## config.mk

```make
export PLATFORM = asap7
export DESIGN_NAME = lab3_enc8_arb
export DESIGN_NICKNAME = d
export VERILOG_FILES = /design/src/rtl/lab3_pkg.sv /design/src/rtl/lab3_prio_enc.sv /design/src/rtl/lab3_enc8_arb.sv
export SDC_FILE = /design/constraint.sdc
export NUM_CORES = 1
export LEC_CHECK = 0
export CORE_UTILIZATION = 45
export CORNER = BC
export CTS_CLUSTER_DIAMETER = 10
export DETAILED_ROUTE_END_ITERATION = 7
export DONT_BUFFER_PORTS = 1
export SLEW_MARGIN = 5
export SYNTH_ARGS = -nofsm -noshare
export SYNTH_HDL_FRONTEND = slang
export SYNTH_SLANG_ARGS = --single-unit
```

## constraint.sdc

```tcl
# times in ps, capacitances in fF
create_clock -name clk -period 470 [get_ports clk]
set_clock_uncertainty 20 [all_clocks]
set_input_delay 94 -clock clk [delete_from_list [all_inputs] [get_ports clk]]
set_output_delay 94 -clock clk [all_outputs]
set_load 0.5 [all_outputs]
```

## src/rtl/lab3_pkg.sv

```systemverilog
// Shared sizing, FSM states and priority helper
// for the 8-line request encoder/arbiter.
package lab3_pkg;

  localparam int N = 8;
  localparam int W = $clog2(N);

  typedef enum logic {
    ST_IDLE    = 1'b0,
    ST_PRESENT = 1'b1
  } arb_state_e;

  function automatic logic [W-1:0] hi_index(
    input logic [N-1:0] vec
  );
    logic [W-1:0] idx;
    idx = '0;
    for (int i = 0; i < N; i++) begin
      if (vec[i]) idx = W'(i);
    end
    return idx;
  endfunction

endpackage

```

## src/rtl/lab3_prio_enc.sv

```systemverilog
// Combinational N-to-W encoder;
// the highest set index wins.
module lab3_prio_enc #(
  parameter int N = 8,
  parameter int W = 3
) (
  input  logic [N-1:0] vec,
  output logic [W-1:0] code,
  output logic         any
);

  always_comb begin
    code = '0;
    for (int i = 0; i < N; i++) begin
      if (vec[i]) code = W'(i);
    end
  end

  assign any = |vec;

endmodule

```

## src/rtl/lab3_enc8_arb.sv

```systemverilog
// Pending-request register with fixed-priority
// grant presented over a valid/ready handshake.
module lab3_enc8_arb
  import lab3_pkg::*;
#(
  parameter int N = 8,
  parameter int W = 3
) (
  input  logic         clk,
  input  logic         rst_n,
  input  logic [N-1:0] req_in,
  input  logic         ready_in,
  output logic [W-1:0] code_out,
  output logic         valid_out,
  output logic [N-1:0] pend_out,
  output logic [W:0]   cnt_out,
  output logic         multi_out
);

  arb_state_e   state_q, state_d;
  logic [N-1:0] pend_q, pend_d, clr;
  logic [W-1:0] code_q, code_d, hi_code;
  logic         hi_any, accept;

  assign valid_out = (state_q == ST_PRESENT);
  assign accept    = valid_out & ready_in;

  // A request arriving with its own accept re-sets the bit
  assign clr    = accept ? ({{(N-1){1'b0}}, 1'b1} << code_q) : '0;
  assign pend_d = (pend_q & ~clr) | req_in;

  lab3_prio_enc #(
    .N(N),
    .W(W)
  ) u_prio (
    .vec (pend_d),
    .code(hi_code),
    .any (hi_any)
  );

  always_comb begin
    state_d = state_q;
    code_d  = code_q;
    unique case (state_q)
      ST_IDLE: begin
        if (hi_any) begin
          state_d = ST_PRESENT;
          code_d  = hi_code;
        end else begin
          code_d  = '0;
        end
      end
      ST_PRESENT: begin
        if (accept) begin
          if (hi_any) begin
            code_d  = hi_code;
          end else begin
            state_d = ST_IDLE;
            code_d  = '0;
          end
        end
      end
      default: begin
        state_d = ST_IDLE;
        code_d  = '0;
      end
    endcase
  end

  always_ff @(posedge clk or negedge rst_n) begin
    if (!rst_n) begin
      state_q <= ST_IDLE;
      code_q  <= '0;
      pend_q  <= '0;
    end else begin
      state_q <= state_d;
      code_q  <= code_d;
      pend_q  <= pend_d;
    end
  end

  always_comb begin
    cnt_out = '0;
    for (int i = 0; i < N; i++) begin
      cnt_out = cnt_out + (W+1)'(pend_q[i]);
    end
  end

  assign multi_out = (cnt_out > (W+1)'(1));
  assign code_out  = code_q;
  assign pend_out  = pend_q;

endmodule

```

# ---- Word level (Yosys, flattened, before mapping)
# Cells that the tools add are included.
dict set report totals {
  register_bits 12
  inputBits 11
  output_inout_bits 17
  wordCells 33
}
dict set report classes {
  add_sub_neg 7
  magnitude_cmp 1
  n_eq_ne 1
  shift 1
  mux 14
  n_bitwise 5
  reduce_logical 1
}
# operator n
set ops {}
lappend ops {{$mux W3} 6}
lappend ops {{$add A4 B1 Y4} 4}
lappend ops {{$and A8 B8 Y8} 1}
lappend ops {{$mux W8} 1}
lappend ops {{$not A8 Y8} 1}
lappend ops {{$or A8 B8 Y8} 1}
lappend ops {{$reduce_or A8 Y1} 1}
lappend ops {{$shl A1 B3 Y8 const A} 1}
lappend ops {{$pmux W3 S2} 1}
lappend ops {{$add A3 B1 Y4} 1}
lappend ops {{$gt A4 B1 Y1 const B} 1}
lappend ops {{$mux W2} 2}
lappend ops {{$add A2 B1 Y3} 1}
lappend ops {{$mux W1} 3}
lappend ops {{$add A1 B1 Y2} 1}
lappend ops {{$ne A2 B1 Y1 const B} 1}
lappend ops {{$pmux W1 S2} 1}
lappend ops {{$and A1 B1 Y1} 1}
lappend ops {{$not A1 Y1} 1}

# ---- Depth between registers and ports, before layout
# Gate-level depths: netlist (run 1).
dict set report logic_depth {
  depth_word 15
  ltp_mapped 10
}

# ---- Cells and area by module
# From an unflattened synthesis (run 1), not the netlist that was laid out.
dict set report hier_totals {
  cells_unflattened 79
  area_unflattened_um2 10.760
}
# mod n_inst cells_each area_each_um2
set by_module_without_submodules {}
lappend by_module_without_submodules {lab3_enc8_arb 1 69 9.842}
lappend by_module_without_submodules {lab3_prio_enc 1 10 0.919}

# ---- Worst setup path before layout (run 1)
# No wires, ideal clock.
dict set report synth_path {
  kind {flip-flop to output port}
  startpoint {reg pend_q[1] (netlist: pend_out[1])}
  endpoint {out cnt_out[2]}
  arrival_time_ps 283.2
  t_required_ps 356.0
  setup_slack_ps 72.8
  stages_incl_launch_ff 11
  cell_sequence {DFFASRHQNx1 -> FAx1 -> FAx1 -> INVx1 -> FAx1 -> INVx1 -> FAx1 -> OR3x1 -> INVx1 -> AND3x1 -> AOI21x1}
}
dict set report synth_between {
  elab_chain_len 7
}
# item line_no
set synth_rtl {}
lappend synth_rtl {{start: declaration} lab3_enc8_arb.sv:21} ;# logic [N-1:0] pend_q, pend_d, clr;
lappend synth_rtl {{start signal: assignment} lab3_enc8_arb.sv:78} ;# pend_q <= pend_d;
lappend synth_rtl {{$add A1 B1 Y2} lab3_enc8_arb.sv:85} ;# cnt_out = cnt_out + (W+1)'(pend_q[i]);
lappend synth_rtl {{$add A2 B1 Y3} lab3_enc8_arb.sv:85}
lappend synth_rtl {{$add A3 B1 Y4} lab3_enc8_arb.sv:85}
lappend synth_rtl {{$add A4 B1 Y4 (4 in a row)} lab3_enc8_arb.sv:85}
lappend synth_rtl {{end: declaration} lab3_enc8_arb.sv:16} ;# output logic [W:0] cnt_out,
# Every way passes these cells.

# ---- Worst setup path after layout (run 1)
# Ends and elaborated chain as after synthesis.

==> results of run 1 <==
## power breakdown
group / internal, µW / leakage [µW] / switching, µW
clock network: 8.65 / 0.000130 / 12.6
logic: 8.80 / 0.00535 / 8.92
registers: 34.9 / 0.00155 / 1.70
## worst min path at each step
stage	slack [ps]	startpoint	cells after the start	endpoint
detailed placement	37	pend_out[4]$_DFF_PN0_	2	pend_out[4]$_DFF_PN0_
floorplan	33	pend_out[4]$_DFF_PN0_	2	pend_out[4]$_DFF_PN0_
global route	22	rst_n	0	pend_out[4]$_DFF_PN0_
global placement	37	pend_out[4]$_DFF_PN0_	2	pend_out[4]$_DFF_PN0_
CTS	24	rst_n	0	code_out[0]$_DFFE_PN0P_
finish	23	rst_n	0	pend_out[4]$_DFF_PN0_
## routing by layer
metal	global-route usage [%]	vias to the layer above	part of all wire (%)	wire [µm]
M6	0	0	0	0
M5	2.65	0	6.8	16
M4	3.01	21	12	28
M1	-	287	-	-
M7	0	-	0	0
M3	12.5	55	49	115
M2	10.9	465	32	74
## registers in the layout, indices dropped and copies added, names as in the netlist
signal / cells
pend_out: 8
code_out: 3
valid_out: 1
## layout by cell type, fill, tap and decap left out
cell         instances
OA31x2               1
OR5x1                3
INVx3                2
AND4x1               2
OA21x2               4
NOR2x1               2
NAND2x1              3
BUFx2                3
XOR2x2               2
TIEHIx1             12
AO21x1               4
DFFASRHQNx1         12
FAx1                 4
OA33x2               2
OR4x1                2
AOI21x1              2
INVx1               20
AO31x2               1
OR3x1                2
OR2x2                6
INVx2                3
AO22x1               1
AND3x1               5
OA211x2              1
## kinds of logic (layout without fill, tap and decap cells)
kind of cell / after synthesis / after routing
simple gates: 25 / 25
fa+ha+maj: 4 / 4
buf+inv: 29 / 28
flops: 12 / 12
xor+xnor: 2 / 2
compound gates: 16 / 16
other cells: 1 / 12
## per-stage QoR
step           hold WS (ps)  cell area, µm²  cells
2_1_floorplan          32.8            12.2    100
3_3_place_gp           36.7            12.8    132
3_5_place_dp           36.9            12.8    132
4_1_cts                23.6            13.0    135
5_1_grt                22.0            13.0    135
6_report               23.0            13.0    135
## worst register-to-register path, stage by stage (launching register included)
cell and delay [ps]:
DFFASRHQNx1 69, NOR2x1 18, AND4x1 24, OA21x2 20, INVx2 9, OR2x2 17
OR5x1 31
## cell type report
cell class                      instances  area, µm²  share of cell area [%]
Inverter                               25       1.20                    9.20
Tie cell                               12      0.525                    4.04
Tap cell                               36       1.05                    8.08
Multi-Input combinational cell         47       5.45                    42.0
Clock buffer                            3      0.219                    1.68
Sequential cell                        12       4.55                    35.0
==> reports/metrics.yaml, run 1 <==
run_status:
  status: "completed"
layout:
  fillers: 155
  final_core_util_pct: 52.7
  drive_above_1_share_pct: 25.3
  syn_to_final_growth_pct: 10.7
  insertedDiodeCount: 0
  fin_nets: 116
yosys:
  yosys.area_share.simple_pct: 19.9
  synth-async-reset-ratio_pct: 100
  synth-compound-area-share_pct: 16.9
  synth_commonest_cells: "INVx1, DFFASRHQNx1, OR2x2, AND3x1"
  yosys.area.top_type: "DFFASRHQNx1"
  synth.top_cells.by_area: "DFFASRHQNx1, INVx1, FAx1, OR2x2, AND3x1"
  yosys_most_used_dff: "DFFASRHQNx1"
  synth_seq_area_share_pct: 38.8
  synth_comb_area_leader: "simple AND/OR/NAND/NOR gates"
  synthCells: 89
  synth-seq-cells: 12
  syn_area_per_cell_um2: 0.132
  ys_types: 26
  synth_top_area_share_pct: 38.8
  yosysMostFrequentCell: "INVx1"
  synthAdderAreaFrac_pct: 6.96
  syn_area_um2: 11.7
  ys_warn_count: 1
  synth_xor_area_share_pct: 2.73
setup_path:
  r2r_setup_slack_ps: 258
  path_cells: "FAx1, FAx1, INVx1, FAx1, INVx1, FAx1, OR3x1, INVx1, AND3x1, AOI21x1"
  crit_path_end: "cnt_out[2]"
  cp_top_family: "adder cells"
  cp.required_ps: 356
  cp_slowest_cell: "FAx1"
  startpoint: "pend_out[1]$_DFF_PN0_"
  crit_type: "flip-flop to output port"
  worstSetupStartpointType: "flip-flop"
  max_stage_delay_ps: 54
  path_depth: 10
  reg2reg_depth: 6
  crit_path_max_fanout: 3
  cpMostUsedCell: "FAx1"
  critPathArrivalTime_ps: 336
  critPathBufInv: 3
  rr_endpoint: "valid_out$_DFF_PN0_"
  end_kind: "output port"
  r2r-start: "valid_out$_DFF_PN0_"
detailed_routing:
  drc: 0
  vias_per_cell: 6.13
  vias: 828
  routed_wl_um: 234
  drt_iter0_drc: 0
  antenna_left: 0
  dr.pass1.iters: 1
  detail_route.wl_per_cell_um: 1.73
placed_design:
  hpwl_um: 195
  gp_congestion: 0.495
  dp_slack_ps: 52.5
  io_buffers: 0
sta:
  timing.final.crit_share_pct: 95.8
  rsz0062_at_grt: "false"
  relSlewSlack_pct: 78.6
  min_period_ps: 450
  drv_slew: 0
  fmax_ghz: 2.22
  hold_violations: 0
  final.setup.tns_ps: 0
  setup-violations-final: 0
  worst-slew-pin-transition_ps: 68.6
  setup_ws_ps: 19.7
power:
  vdd_ir_drop_max_mv: 1.65
  power_uw: 75.5
  power_density_nw_per_um2: 5810
  leakagePower_uw: 0.00704
clocking:
  cts_setup_buffers: 0
  numCtsBuffers: 3
  cts.htree.levels: 1
  clk_latency_ps: 30
  cts-hold-fix-buffers: 0
  root_buffer: "BUFx2"
  cts_resized: 0
  clk_pin_slew_ps: 17
  cts_tree: "built"
  clockBufferDepth: 2
  cts.sinks: 12
die:
  core_area_um2: 24.7
  ios: 28
  start_util_pct: 47.6
  die_h_um: 7.11
  die_area_um2: 50.5
  placementRows: 18
  die_width_um: 7.11
global_route:
  grt_max_degree: 13
  grt_pass1_vias: 789
  overflow: 0
  grt_use_total_pct: 5.96
  grt_first_pass_wirelength_um: 375
min_path:
  hold_class: "primary input to asynchronous set/reset pin"
flow_run:
  max-cap-violations: 0
Note: power is estimated with default switching activity, not from simulation.
==> run 2, diff against run 1 <==
==> constraint.sdc (replaced) <==
# times in ps, capacitances in fF
create_clock -name clk -period 370 [get_ports clk]
set_clock_uncertainty 20 [all_clocks]
set_input_delay 74 -clock clk [delete_from_list [all_inputs] [get_ports clk]]
set_output_delay 74 -clock clk [all_outputs]
set_load 0.5 [all_outputs]
==> run 2 against run 1 <==
The flow now finishes with violations (negative setup slack); cell area rose by 6.7%; clock power rose by 86%; combinational power rose by 52%; power rose by 49%; largest cell class unchanged; first-iteration DRC count rose by 1; critical path type unchanged; sequential share of layout area fell by 2.2 points.
==> reports/metrics.yaml, run 2 (synthesized netlist as in run 1, its figures left out) <==
detailed_routing:
  detail_route.wl_per_cell_um: 1.60  # was 1.73 µm
  dr.pass1.iters: 2  # was 1
  vias_per_cell: 5.70  # was 6.13
  routed_wl_um: 230  # was 234 µm
  drc: 0  # unchanged
  vias: 821  # was 828
  drt_iter0_drc: 1  # was 0
  antenna_left: 0  # unchanged
global_route:
  top_usage_layer: "M3"  # unchanged
  grt_use_total_pct: 6.02  # was 5.96%
  grt_first_pass_wirelength_um: 369  # was 375 µm
  grt_pass1_vias: 802  # was 789
  grt_max_degree: 13  # unchanged
  overflow: 0  # unchanged
  use_m2_pct: 10.8  # was 10.9%
  m4_usage_pct: 2.67  # was 3.01%
  use_m3_pct: 12.4  # was 12.5%
setup_path:
  cp_top_family: "adder cells"  # unchanged
  cp.required_ps: 276  # was 356 ps
  r2r-start: "valid_out$_DFF_PN0_"  # unchanged
  crit_type: "flip-flop to output port"  # unchanged
  critPathArrivalTime_ps: 323  # was 336 ps
  max_stage_delay_ps: 57  # was 54 ps
  path_cells: "FAx1, FAx1, INVx1, FAx1, INVx1, FAx1, OR3x1, INVx1, AND3x1, AOI21x1"  # unchanged
  cpMostUsedCell: "FAx1"  # unchanged
  reg2reg_depth: 6  # unchanged
  crit_path_max_fanout: 2  # was 3
  r2r_setup_slack_ps: 157  # was 258 ps
  critPathBufInv: 3  # unchanged
  end_kind: "output port"  # unchanged
  cp_slowest_cell: "FAx1"  # unchanged
  worstSetupStartpointType: "flip-flop"  # unchanged
  rr_endpoint: "valid_out$_DFF_PN0_"  # unchanged
placed_design:
  hpwl_um: 192  # was 195 µm
  gp_congestion: 0.470  # was 0.495
  place_area_um2: 13.3  # was 12.8 µm²
  io_buffers: 0  # unchanged
layout:
  syn_to_final_growth_pct: 18.1  # was 10.7%
  insertedDiodeCount: 0  # unchanged
  mostFrequentLayoutCell: "INVx1"  # unchanged
  largest_reg_flops: 8  # unchanged
  drive_above_1_share_pct: 31.5  # was 25.3%
  stdcell_area_um2: 13.9  # was 13.0 µm²
  fin_nets: 124  # was 116
  final_cell_mix: "INVx1, DFFASRHQNx1, TIEHIx1"  # unchanged
sta:
  relSlewSlack_pct: 78.5  # was 78.6%
  setup-violations-final: 5  # was 0
  timing.final.crit_share_pct: 113
  drv_slew: 0  # unchanged
  worst-slew-pin-transition_ps: 68.8  # was 68.6 ps
  rsz0062_at_grt: "true"  # was false
  setup_ws_ps: -46.7  # was 19.7 ps
  fmax_ghz: 2.40
  min_period_ps: 417
  holdWs_ps: 3.03  # was 23.0 ps
  hold_violations: 0  # unchanged
clocking:
  root_buffer: "BUFx2"  # unchanged
  cts_tree: "built"  # unchanged
  clk_pin_slew_ps: 17  # about the same
  cts.sinks: 12  # unchanged
  cts.htree.levels: 1  # unchanged
  cts-hold-fix-buffers: 0  # unchanged
  numCtsBuffers: 3  # unchanged
  clockBufferDepth: 2  # unchanged
  clk_latency_ps: 31  # was 30 ps
die:
  ios: 28  # unchanged
  core_area_um2: 24.7  # unchanged
  die_area_um2: 50.5  # unchanged
  die_h_um: 7.11  # unchanged
  placementRows: 18  # unchanged
  start_util_pct: 47.6  # unchanged
  die_width_um: 7.11  # unchanged
power:
  leakagePower_uw: 0.00790  # was 0.00704 µW
  vdd_ir_drop_max_mv: 3.44  # was 1.65 mV
  power_density_nw_per_um2: 8140  # was 5810 nW/µm²
flow_run:
  max-cap-violations: 0  # unchanged
run_status:
  status: "finished, violations left"  # was completed
  violations: "negative setup slack"
min_path:
  hold_class: "primary input to asynchronous set/reset pin"  # unchanged
-- run 2: changes by cell type in the layout (fill, tap and decap cells not counted), sizes merged --
cell  delta
BUF      +9
-- run 2: per-stage QoR --
step	std cells	worst slack, ps	util, %	TNS, ps	power (µW)
after floorplan	100	-7.19	-	-7.60	69.8
after global placement	138	-8.25	53.9	-8.62	72.9
after detailed placement	138	-14.8	53.9	-21.7	73.1
after CTS	144	-48.9	56.2	-148	113
after global routing	144	-66.1	56.2	-225	117
final	144	-46.7	56.2	-137	113
-- run 2: area by class of cell --
class                      instances  area [µm²]
clock buffer                       4       0.394
timing repair buffer               8       0.700
inverter                          25        1.20
fill                             147        10.8
tap                               36        1.05
multi-input combinational         47        5.45
tie                               12       0.525
sequential                        12        4.55
-- run 2: how the worst max path moves through the flow --
stage	from	to	slack [ps]	cells after the start
global placement	pend_out[1]$_DFF_PN0_	cnt_out[2]	-8	10
CTS	pend_out[1]$_DFF_PN0_	cnt_out[2]	-49	10
global route	pend_out[1]$_DFF_PN0_	cnt_out[2]	-66	10
detailed placement	pend_out[1]$_DFF_PN0_	cnt_out[2]	-15	10
floorplan	pend_out[1]$_DFF_PN0_	cnt_out[2]	-7	10
finish	pend_out[1]$_DFF_PN0_	cnt_out[2]	-47	10
-- run 2: worst register-to-register path: stages (launching register included) --
cell	delay (ps)
DFFASRHQNx1	70
NOR2x1	19
AND4x1	24
OA21x2	20
INVx2	9
OR2x2	17
OR5x1	31
-- run 2: power breakdown --
part           switching, µW  total [µW]  internal, µW
registers               2.08        46.4          44.3
clock network           16.6        39.5          23.0
logic                   12.2        26.9          14.7
total                   30.9         113          82.0
-- run 2: timing repair --
item                       4_1_cts  5_1_grt
resized for setup                0        0
hold endpoints to repair         0        0
setup endpoints to repair        5        5
setup buffers                    3        0
-- run 2: metal layers --
metal / routed length [µm] / up-vias
M1: - / 304
M2: 70 / 445
M3: 113 / 50
M4: 27 / 22
M5: 19 / 0
M6: 0 / 0
M7: 0 / -
==> run 3, diff against run 2 <==
--- a/config.mk
+++ b/config.mk
@@ -5,11 +5,15 @@
 export SDC_FILE = /design/constraint.sdc
 export NUM_CORES = 1
 export LEC_CHECK = 0
-export CORE_UTILIZATION = 45
+export CELL_PAD_IN_SITES_DETAIL_PLACEMENT = 2
+export CELL_PAD_IN_SITES_GLOBAL_PLACEMENT = 2
+export CORE_UTILIZATION = 36
 export CORNER = BC
+export CTS_BUF_LIST = BUFx2_ASAP7_75t_R BUFx4_ASAP7_75t_R BUFx8_ASAP7_75t_R
 export CTS_CLUSTER_DIAMETER = 10
 export DETAILED_ROUTE_END_ITERATION = 7
 export DONT_BUFFER_PORTS = 1
+export PLACE_DENSITY_LB_ADDON = 0.1
 export SLEW_MARGIN = 5
 export SYNTH_ARGS = -nofsm -noshare
 export SYNTH_HDL_FRONTEND = slang
==> run 3 against run 2 <==
The flow still finishes with violations (negative setup slack); setup slack better by 0.92 ps; largest cell class unchanged; clock-buffer cell count fell by 1; routed wire length grew 13%; final cell count grew 2.1%; fmax up 0.22%.
==> reports/metrics.yaml, run 3 (synthesized netlist as in run 1, its figures left out) <==
run_status:
  status: "finished, violations left"  # unchanged
  violations: "negative setup slack"  # unchanged
detailed_routing:
  routed_wl_um: 260  # was 230 µm
  drt_iter0_drc: 23  # was 1
  routedLengthm2_um: 80  # was 70 µm
  vias: 822  # was 821
  antenna_left: 0  # unchanged
  detail_route.wl_per_cell_um: 1.77  # was 1.60 µm
  vias_per_cell: 5.59  # was 5.70
  wl_m4_um: 31  # was 27 µm
  m3WireLength_um: 131  # was 113 µm
  dr.pass1.iters: 2  # unchanged
  drc: 0  # unchanged
die:
  die_h_um: 7.71  # was 7.11 µm
  core_area_um2: 30.6  # was 24.7 µm²
  ios: 28  # unchanged
  die_width_um: 7.71  # was 7.11 µm
  placementRows: 20  # was 18
  die_area_um2: 59.4  # was 50.5 µm²
  start_util_pct: 38.3  # was 47.6%
clocking:
  cts.htree.levels: 1  # unchanged
  numCtsBuffers: 3  # unchanged
  cts.sinks: 12  # unchanged
  clk_latency_ps: 30  # was 31 ps
  cts_resized: 0  # unchanged
  cts_setup_buffers: 4  # was 3
  cts_tree: "built"  # unchanged
  cts-hold-fix-buffers: 0  # unchanged
  root_buffer: "BUFx2"  # unchanged
  clockBufferDepth: 2  # unchanged
  clk_pin_slew_ps: 15  # was 17 ps
setup_path:
  reg2reg_depth: 6  # unchanged
  startpoint: "pend_out[1]$_DFF_PN0_"  # unchanged
  worstSetupStartpointType: "flip-flop"  # unchanged
  end_kind: "output port"  # unchanged
  r2r_setup_slack_ps: 158  # was 157 ps
  crit_path_end: "cnt_out[2]"  # unchanged
  critPathArrivalTime_ps: 322  # was 323 ps
  cp.required_ps: 276  # about the same
  r2r-start: "valid_out$_DFF_PN0_"  # unchanged
  crit_path_max_fanout: 2  # unchanged
  crit_type: "flip-flop to output port"  # unchanged
  rr_endpoint: "valid_out$_DFF_PN0_"  # unchanged
global_route:
  grt_use_total_pct: 5.64  # was 6.02%
  use_m3_pct: 11.9  # was 12.4%
  use_m2_pct: 10.2  # was 10.8%
  grt_pass1_vias: 846  # was 802
  grt_max_degree: 13  # unchanged
  grt_first_pass_wirelength_um: 401  # was 369 µm
  overflow: 0  # unchanged
  top_usage_layer: "M3"  # unchanged
  m4_usage_pct: 2.73  # was 2.67%
layout:
  final_cell_mix: "INVx1, DFFASRHQNx1, TIEHIx1"  # unchanged
  mostFrequentLayoutCell: "INVx1"  # unchanged
  largest_reg_flops: 8  # unchanged
  syn_to_final_growth_pct: 17.6  # was 18.1%
  drive_above_1_share_pct: 30.8  # was 31.5%
  insertedDiodeCount: 0  # unchanged
  fin_nets: 124  # unchanged
  stdcell_area_um2: 13.8  # was 13.9 µm²
power:
  power_density_nw_per_um2: 7220  # was 8140 nW/µm²
  power_uw: 99.7  # was 113 µW
  leakagePower_uw: 0.00774  # was 0.00790 µW
  vdd_ir_drop_max_mv: 2.74  # was 3.44 mV
placed_design:
  gp_congestion: 0.470  # about the same
  io_buffers: 0  # unchanged
  dp_slack_ps: -13.0  # was -14.8 ps
  place_area_um2: 13.2  # was 13.3 µm²
  hpwl_um: 221  # was 192 µm
sta:
  hold_violations: 0  # unchanged
  rsz0062_at_grt: "true"  # unchanged
  worst-slew-pin-transition_ps: 70.4  # was 68.8 ps
  min_period_ps: 416  # was 417 ps
  drv_slew: 0  # unchanged
  relSlewSlack_pct: 78.0  # was 78.5%
  setup_ws_ps: -45.8  # was -46.7 ps
  fmax_ghz: 2.40  # about the same
  setup-violations-final: 4  # was 5
  timing.final.crit_share_pct: 112  # was 113%
min_path:
  hold_class: "primary input to asynchronous set/reset pin"  # unchanged
flow_run:
  max-cap-violations: 0  # unchanged
run 3: metrics by stage:
stage / cells / setup TNS [ps] / util (%) / hold slack, ps
4_1_cts: 146 / -122 / 44.8 / 3.38
5_1_grt: 147 / -191 / 45.1 / 1.58
6_report: 147 / -129 / 45.1 / 3.70
3_3_place_gp: 140 / -11.7 / 43.2 / 35.0
3_5_place_dp: 140 / -18.2 / 43.2 / 36.1
2_1_floorplan: 100 / -7.60 / - / 32.8
run 3: cell type report:
cell class / count / area [µm²]
Fill cell: 212 / 16.8
Multi-Input combinational cell: 47 / 5.45
Sequential cell: 12 / 4.55
Inverter: 25 / 1.20
Tap cell: 40 / 1.17
Timing Repair Buffer: 8 / 0.700
Tie cell: 12 / 0.525
Clock buffer: 3 / 0.219
run 3: routing by layer:
layer | vias up | share of wire [%]
M1 | 303 | -
M5 | 0 | 6.2
M2 | 441 | 31
M4 | 22 | 12
M6 | 0 | 0
M3 | 56 | 50
M7 | - | 0
run 3: how the worst min path moves through the flow:
stage,startpoint,end,slack (ps),depth (start not counted)
floorplan,pend_out[4]$_DFF_PN0_,pend_out[4]$_DFF_PN0_,33,2
global route,rst_n,pend_out[0]$_DFF_PN0_,2,0
finish,rst_n,pend_out[0]$_DFF_PN0_,4,0
detailed placement,pend_out[4]$_DFF_PN0_,pend_out[4]$_DFF_PN0_,36,2
global placement,pend_out[4]$_DFF_PN0_,pend_out[4]$_DFF_PN0_,35,2
CTS,rst_n,pend_out[0]$_DFF_PN0_,3,0
run 3: worst max-delay path: stages (launching register included):
cell and delay (ps):
DFFASRHQNx1 51, FAx1 55, FAx1 37, INVx1 14, FAx1 15, INVx1 13, FAx1 41, OR3x1 28
INVx1 8, AND3x1 22, AOI21x1 8
run 3: power breakdown:
group	total (µW)	leakage, µW	internal [µW]	switching [µW]
combinational	27.0	0.00606	14.7	12.2
clock	26.3	0.000130	11.0	15.3
sequential	46.5	0.00155	44.4	2.13
